`src/rtl/fcfs_arbiter_if.sv`:
```
// fcfs_arbiter_if: request/grant bundle between requesters and the FCFS arbiter
//  master: drives req, observes grant/grant_valid/grant_id/q_count/timeout
//  slave : the arbiter side of the same signals
interface fcfs_arbiter_if #(
  parameter int N_REQ = 4,
  parameter int ID_W  = $clog2(N_REQ)
);
  logic [N_REQ-1:0] req;
  logic [N_REQ-1:0] grant;
  logic             grant_valid;
  logic [ID_W-1:0]  grant_id;
  logic [ID_W:0]    q_count;
  logic             timeout;
  modport master(output req, input grant, grant_valid, grant_id, q_count, timeout);
  modport slave(input req, output grant, grant_valid, grant_id, q_count, timeout);
endinterface

```
`src/rtl/fcfs_arbiter.sv`:
```
// fcfs_arbiter: first-come-first-served arbiter with arrival-ordered ID queue and hold watchdog
//  clk, rst_n (async, active low)
//  bus.req in; bus.grant/grant_valid/grant_id/q_count/timeout out, all registered
module fcfs_arbiter #(
  parameter int N_REQ    = 4,
  parameter int ID_W     = $clog2(N_REQ),
  parameter int MAX_HOLD = 16
) (
  input logic           clk,
  input logic           rst_n,
  fcfs_arbiter_if.slave bus
);
  localparam int CW = MAX_HOLD == 0 ? 1 : $clog2(MAX_HOLD + 1);
  typedef enum logic {IDLE, GRANT} state_e;
  state_e state_q, state_d;
  logic [ID_W-1:0] q_q [N_REQ];
  logic [ID_W-1:0] q_d [N_REQ];
  logic [ID_W:0] cnt_q, cnt_d, tail;
  logic [N_REQ-1:0] queued_q, queued_d, lock_q, lock_d, elig, own_vec;
  logic [ID_W-1:0] owner_q, owner_d, head;
  logic [CW-1:0] hold_q, hold_d;
  logic timeout_q, timeout_d, rel, tmo, pop, take;
  always_comb begin
    own_vec = state_q == GRANT ? N_REQ'(1) << owner_q : '0;
    rel = state_q == GRANT && !bus.req[owner_q];
    // release wins over timeout because tmo requires req still high
    tmo = MAX_HOLD != 0 && state_q == GRANT && bus.req[owner_q] && hold_q == CW'(MAX_HOLD);
    pop = cnt_q != '0 && (state_q == IDLE || rel || tmo);
    head = q_q[0];
    // a popped head whose req has dropped is discarded, costing one cycle
    take = pop && bus.req[head];
    state_d = take || (state_q == GRANT && !rel && !tmo) ? GRANT : IDLE;
    owner_d = take ? head : state_d == GRANT ? owner_q : '0;
    hold_d = take ? CW'(1) : state_d == IDLE ? '0 : &hold_q ? hold_q : hold_q + CW'(1);
    timeout_d = tmo;
    lock_d = (lock_q & bus.req) | (tmo ? own_vec : '0);
    elig = bus.req & ~queued_q & ~own_vec & ~lock_q;
    queued_d = (queued_q & ~(pop ? N_REQ'(1) << head : '0)) | elig;
    for (int k = 0; k < N_REQ - 1; k++) q_d[k] = pop ? q_q[k+1] : q_q[k];
    q_d[N_REQ-1] = pop ? '0 : q_q[N_REQ-1];
    // pushes land after the shifted survivors, lowest index first
    tail = cnt_q - (ID_W+1)'(pop);
    for (int i = 0; i < N_REQ; i++)
      if (elig[i]) begin
        q_d[tail[ID_W-1:0]] = ID_W'(i);
        tail = tail + (ID_W+1)'(1);
      end
    cnt_d = tail;
  end
  always_ff @(posedge clk or negedge rst_n)
    if (!rst_n) begin
      state_q   <= IDLE;
      q_q       <= '{default: '0};
      cnt_q     <= '0;
      queued_q  <= '0;
      lock_q    <= '0;
      owner_q   <= '0;
      hold_q    <= '0;
      timeout_q <= 1'b0;
    end else begin
      state_q   <= state_d;
      q_q       <= q_d;
      cnt_q     <= cnt_d;
      queued_q  <= queued_d;
      lock_q    <= lock_d;
      owner_q   <= owner_d;
      hold_q    <= hold_d;
      timeout_q <= timeout_d;
    end
  assign bus.grant       = own_vec;
  assign bus.grant_valid = state_q == GRANT;
  assign bus.grant_id    = owner_q;
  assign bus.q_count     = cnt_q;
  assign bus.timeout     = timeout_q;
endmodule

```
`src/flat_wrapper.sv`:
```
// flat-port wrapper written by rule: the top's interface ports become plain ports
module fcfs_arbiter_flat 
#(
  parameter int N_REQ    = 4,
  parameter int ID_W     = $clog2(N_REQ),
  parameter int MAX_HOLD = 16
)
  (clk, rst_n, bus_req, bus_grant, bus_grant_valid, bus_grant_id, bus_q_count, bus_timeout);
  fcfs_arbiter_if #(.N_REQ(N_REQ), .ID_W(ID_W)) bus_i ();
  input logic clk;
  input logic rst_n;
  input wire logic [$bits(bus_i.req)-1:0] bus_req;
  output wire logic [$bits(bus_i.grant)-1:0] bus_grant;
  output wire logic [$bits(bus_i.grant_valid)-1:0] bus_grant_valid;
  output wire logic [$bits(bus_i.grant_id)-1:0] bus_grant_id;
  output wire logic [$bits(bus_i.q_count)-1:0] bus_q_count;
  output wire logic [$bits(bus_i.timeout)-1:0] bus_timeout;
  assign bus_i.req = bus_req;
  assign bus_grant = bus_i.grant;
  assign bus_grant_valid = bus_i.grant_valid;
  assign bus_grant_id = bus_i.grant_id;
  assign bus_q_count = bus_i.q_count;
  assign bus_timeout = bus_i.timeout;
  fcfs_arbiter #(.N_REQ(N_REQ), .ID_W(ID_W), .MAX_HOLD(MAX_HOLD)) u_core (.clk(clk), .rst_n(rst_n), .bus(bus_i));
endmodule
```
`config.mk`:
```
export PLATFORM = asap7
export DESIGN_NAME = fcfs_arbiter_flat
export DESIGN_NICKNAME = d
export VERILOG_FILES = /design/src/rtl/fcfs_arbiter_if.sv /design/src/rtl/fcfs_arbiter.sv /design/src/flat_wrapper.sv
export SDC_FILE = /design/constraint.sdc
export NUM_CORES = 1
export LEC_CHECK = 0
export BUFFER_PORTS_ARGS = -buffer_cell BUFx2_ASAP7_75t_R
export CAP_MARGIN = 10
export CELL_PAD_IN_SITES_DETAIL_PLACEMENT = 0
export CELL_PAD_IN_SITES_GLOBAL_PLACEMENT = 1
export CORE_MARGIN = 2
export CORE_UTILIZATION = 40
export CORNER = BC
export CTS_BUF_LIST = BUFx8_ASAP7_75t_R
export DETAILED_ROUTE_END_ITERATION = 16
export GPL_TIMING_DRIVEN = 1
export PLACE_DENSITY_LB_ADDON = 0.25
export SLEW_MARGIN = 20
export SYNTH_ARGS = -nofsm -noshare
export SYNTH_HDL_FRONTEND = slang
export SYNTH_SLANG_ARGS = --single-unit
```
`constraint.sdc`:
```
# times in ps, capacitances in fF
create_clock -name clk -period 390 [get_ports clk]
set_clock_uncertainty 15 [all_clocks]
set_input_delay 19.5 -clock clk [delete_from_list [all_inputs] [get_ports clk]]
set_output_delay 19.5 -clock clk [all_outputs]
set_load 2 [all_outputs]
```
==> impl_results.md <==
* Outcome: finished clean
* Warnings from Yosys at 1
* Ant diodes at 0
* Minimum clock period at 322 ps
* CP Class: reg2reg
* Arr. time, crit path at 330 ps
* Final Max Slew Viols at 0
* M3 wire len at 300 µm
* Clk buf depth at 2
* Post-synthesis simple-gate area fraction at 26.8%
* Residual DRC at 0
* Yosys cell types at 42
* Detailed Route WL at 623 µm
* CTS sink count at 28
* Final Hold Fails at 0
* Leakage power at 0.0178 µW
* Post-Syn Area per Cell at 0.132 µm²
* Post-route antenna net violation count at 0
* # resized after CTS at 0
* Vias in the first global route at 2050
* DR vias/cell at 6.77
* Post-synthesis xor/xnor area fraction at 5.43%
* Synthesized-area fraction occupied by adder cells at 0.432%
* Yosys reg bits at 28
* Largest delay share family, worst path: compound AO/OA/AOI/OAI gates
* Post-route setup TNS at 0 ps
* Post-synth top flop: DFFASRHQNx1
* Critical path endpoint category: flip-flop
* Commonest cells post-synth: DFFASRHQNx1 (28), INVx1 (24), NAND2x1 (21)
* WL per Instance at 1.85 µm
* CP max stage cell: DFFASRHQNx1
* Min-delay worst type: in2async
* Reg-to-reg startpoint: u_core.bus.grant_id[1]$_DFFE_PN0P_
* Largest area contributor in the netlist: DFFASRHQNx1
* H-tree lvl count at 1
* Chip Width at 12.7 µm
* Largest family of logic cells by synthesized area: simple AND/OR/NAND/NOR gates
* Max Cap Viol at 0
* Sequential Power Share at 24.6%
* Critical Path Source Type: flip-flop
* Post-DP HPWL at 465 µm
* Row count at 31
* Internal Power at 429 µW
* Core area at 72.3 µm²
* Most frequent CP cell: XNOR2x1
* Slew margin rel. at 70.5%
* Max IR drop VDD at 4.51 mV
* Count leader, synth: DFFASRHQNx1
* Crit path launch: u_core.bus.grant_id[1]$_DFFE_PN0P_
* Post-synth ARST share at 100%
* Synth area leaders: DFFASRHQNx1 (35%), NAND2x1 (6.1%), AND2x2 (5.8%), AO21x1 (4.3%), AO32x1 (3.5%)
* RSZ-0062 raised after global routing: false
* Critical Path RT at 398 ps
* Post-synthesis sequential area ratio at 35.0%
* IO Port Bufs at 16
* Share of layout cells above drive strength 1 at 31.0%
* Sw Ratio at 45.6%
* Clk network pwr share at 9.2%
* Synth Cell Area at 30.4 µm²
* Routed wl M4 at 45 µm
* Clk Latency, worst-skew pair at 36 ps
* I/O pins at 17
* Total CTS buffers at 3
* Post-synth top area share at 35.0%
* Pre-antenna DRT Iters at 5
* Area grow syn2layout at 13.7%
* Final setup vio count at 0
* First-pass GRT wire length at 1010 µm
* Initial DRC Count at 57
* Largest stage delay, worst path at 63 ps
* Nets at 281
* Worst-Margin Slew at 94.5 ps
* Critical path, cell by cell: AND2x2 > AO21x2 > AO22x2 > AO21x1 > OA211x2 > XNOR2x1 > MAJx2 > NAND2x1 > XNOR2x1
* Die height at 12.7 µm
* Logic pwr share at 66.1%
* M2 WL at 260 µm
* Largest net degree at the start of global routing at 29
* Placer congestion estimate at 0.543
* Compound-Gate Fraction of Synth Area at 23.6%
* Worst Path Max Fanout at 14
* Initial Utilization at 42.0%
* Tcrit/Tclk final at 82.5%
* Peak Freq at 3110 MHz
* Die area at 162 µm²
* Total Power at 788 µW
* CTS clk-pin slew, worst paths at 16 ps
* Overall routing resource usage at 4.58%
* Global route overflow at 0
* Net Sw Power at 359 µW
* Bufs and invs on worst path at 0
* PwrDens at 22800 nW/µm²
* CTS Root Cell: BUFx8
* Via count at 2276
* CTS tree: done
* Gate count of the mapped netlist at 230
[cell families after synthesis]
kind of cell / Yosys count
and+or+nand+nor: 89
xor gates and xnor gates: 10
buffers and inverters: 41
other: 1
adders and majority gates: 1
AOI/OAI and AO/OA: 60
DFF: 28
[flip-flops by register name (all words and copies together) (netlist names), 2 cells and up]
| register | flops |
|---|---|
| u_core.q_q | 6 |
| u_core.hold_q | 5 |
| u_core.lock_q | 4 |
| u_core.queued_q | 4 |
| u_core.bus.q_count | 3 |
| u_core.bus.grant_id | 2 |
| u_core.head | 2 |
[worst register-to-register path, stage delays in order (launching register included)]
cell,delay (ps)
DFFASRHQNx1,63
AND2x2,25
AO21x2,20
AO22x2,34
AO21x1,24
OA211x2,38
XNOR2x1,28
MAJx2,27
NAND2x1,16
XNOR2x1,20
[layout make-up]
cell class                 instances  area [µm²]
sequential                        28        10.6
multi-input combinational        160        17.1
fill                             403        37.8
tie                               28        1.22
timing repair buffer              26        1.90
inverter                          28        1.30
clock inverter                     1      0.0729
clock buffer                       3       0.525
tap                               62        1.81
[power groups by stage]
| stage | registers (µW) | clock network, µW | logic [µW] |
|---|---|---|---|
| after floorplan | 167 | 0 | 518 |
| after global placement | 196 | 0 | 517 |
| after detailed placement | 196 | 0 | 517 |
| after CTS | 193 | 73.6 | 521 |
| after global routing | 197 | 77.4 | 543 |
| final | 194 | 72.8 | 521 |
[placed cells by master, fill, tap and decap left out, types with 2 or more instances in the layout]
master	count
DFFASRHQNx1	28
TIEHIx1	28
BUFx2	26
INVx1	24
NAND2x1	21
AND2x2	20
AO21x1	15
AND3x1	11
NOR2x1	10
OR3x1	9
AO32x1	9
OR4x1	9
OAI21x1	9
OA21x2	6
XNOR2x2	6
OA211x2	5
INVx2	3
OR2x2	3
AO33x2	3
XNOR2x1	3
BUFx8	3
INVx3	2
AND4x1	2
AOI22x1	2
AO221x1	2
[per-layer routing]
layer / GRT usage, % / share of wire, % / vias up
M7: 0 / 0 / -
M2: 10.9 / 42 / 1288
M3: 9.10 / 48 / 113
M4: 1.09 / 7.2 / 16
M6: 0 / 0 / 0
M1: - / - / 859
M5: 1.04 / 2.7 / 0
[stage by stage]
| step | cells | worst slack, ps | hold slack, ps | util (%) | instance area, µm² |
|---|---|---|---|---|---|
| after floorplan | 257 | 99.3 | -12.4 | - | 31.5 |
| after global placement | 322 | 77.3 | 22.5 | 45.9 | 33.2 |
| after detailed placement | 322 | 73.2 | 22.8 | 45.9 | 33.2 |
| after CTS | 336 | 70.2 | 5.36 | 47.7 | 34.5 |
| after global routing | 336 | 60.0 | 5.45 | 47.7 | 34.5 |
| final | 336 | 68.1 | 3.26 | 47.7 | 34.5 |
[final timing paths]
check	to	slack (ps)	cells past startpoint
min reg2reg	u_core.queued_q[0]$_DFF_PN0_	24	1
max in group asynchronous	u_core.hold_q[2]$_DFFE_PN0P_	336	3
max reg2reg	u_core.bus.q_count[2]$_DFF_PN0_	68	9
max	u_core.bus.q_count[2]$_DFF_PN0_	68	9
min in group clk	u_core.lock_q[2]$_DFF_PN0_	7	4
min	u_core.q_q[5]$_DFF_PN0_	3	3
[timing repair]
item / 4_1_cts / 5_1_grt
endpoints found under the hold margin: 32 / 0
hold buffers: 10 / 0
setup buffers: 0 / 0
Note: power is estimated with default switching activity, not from simulation.
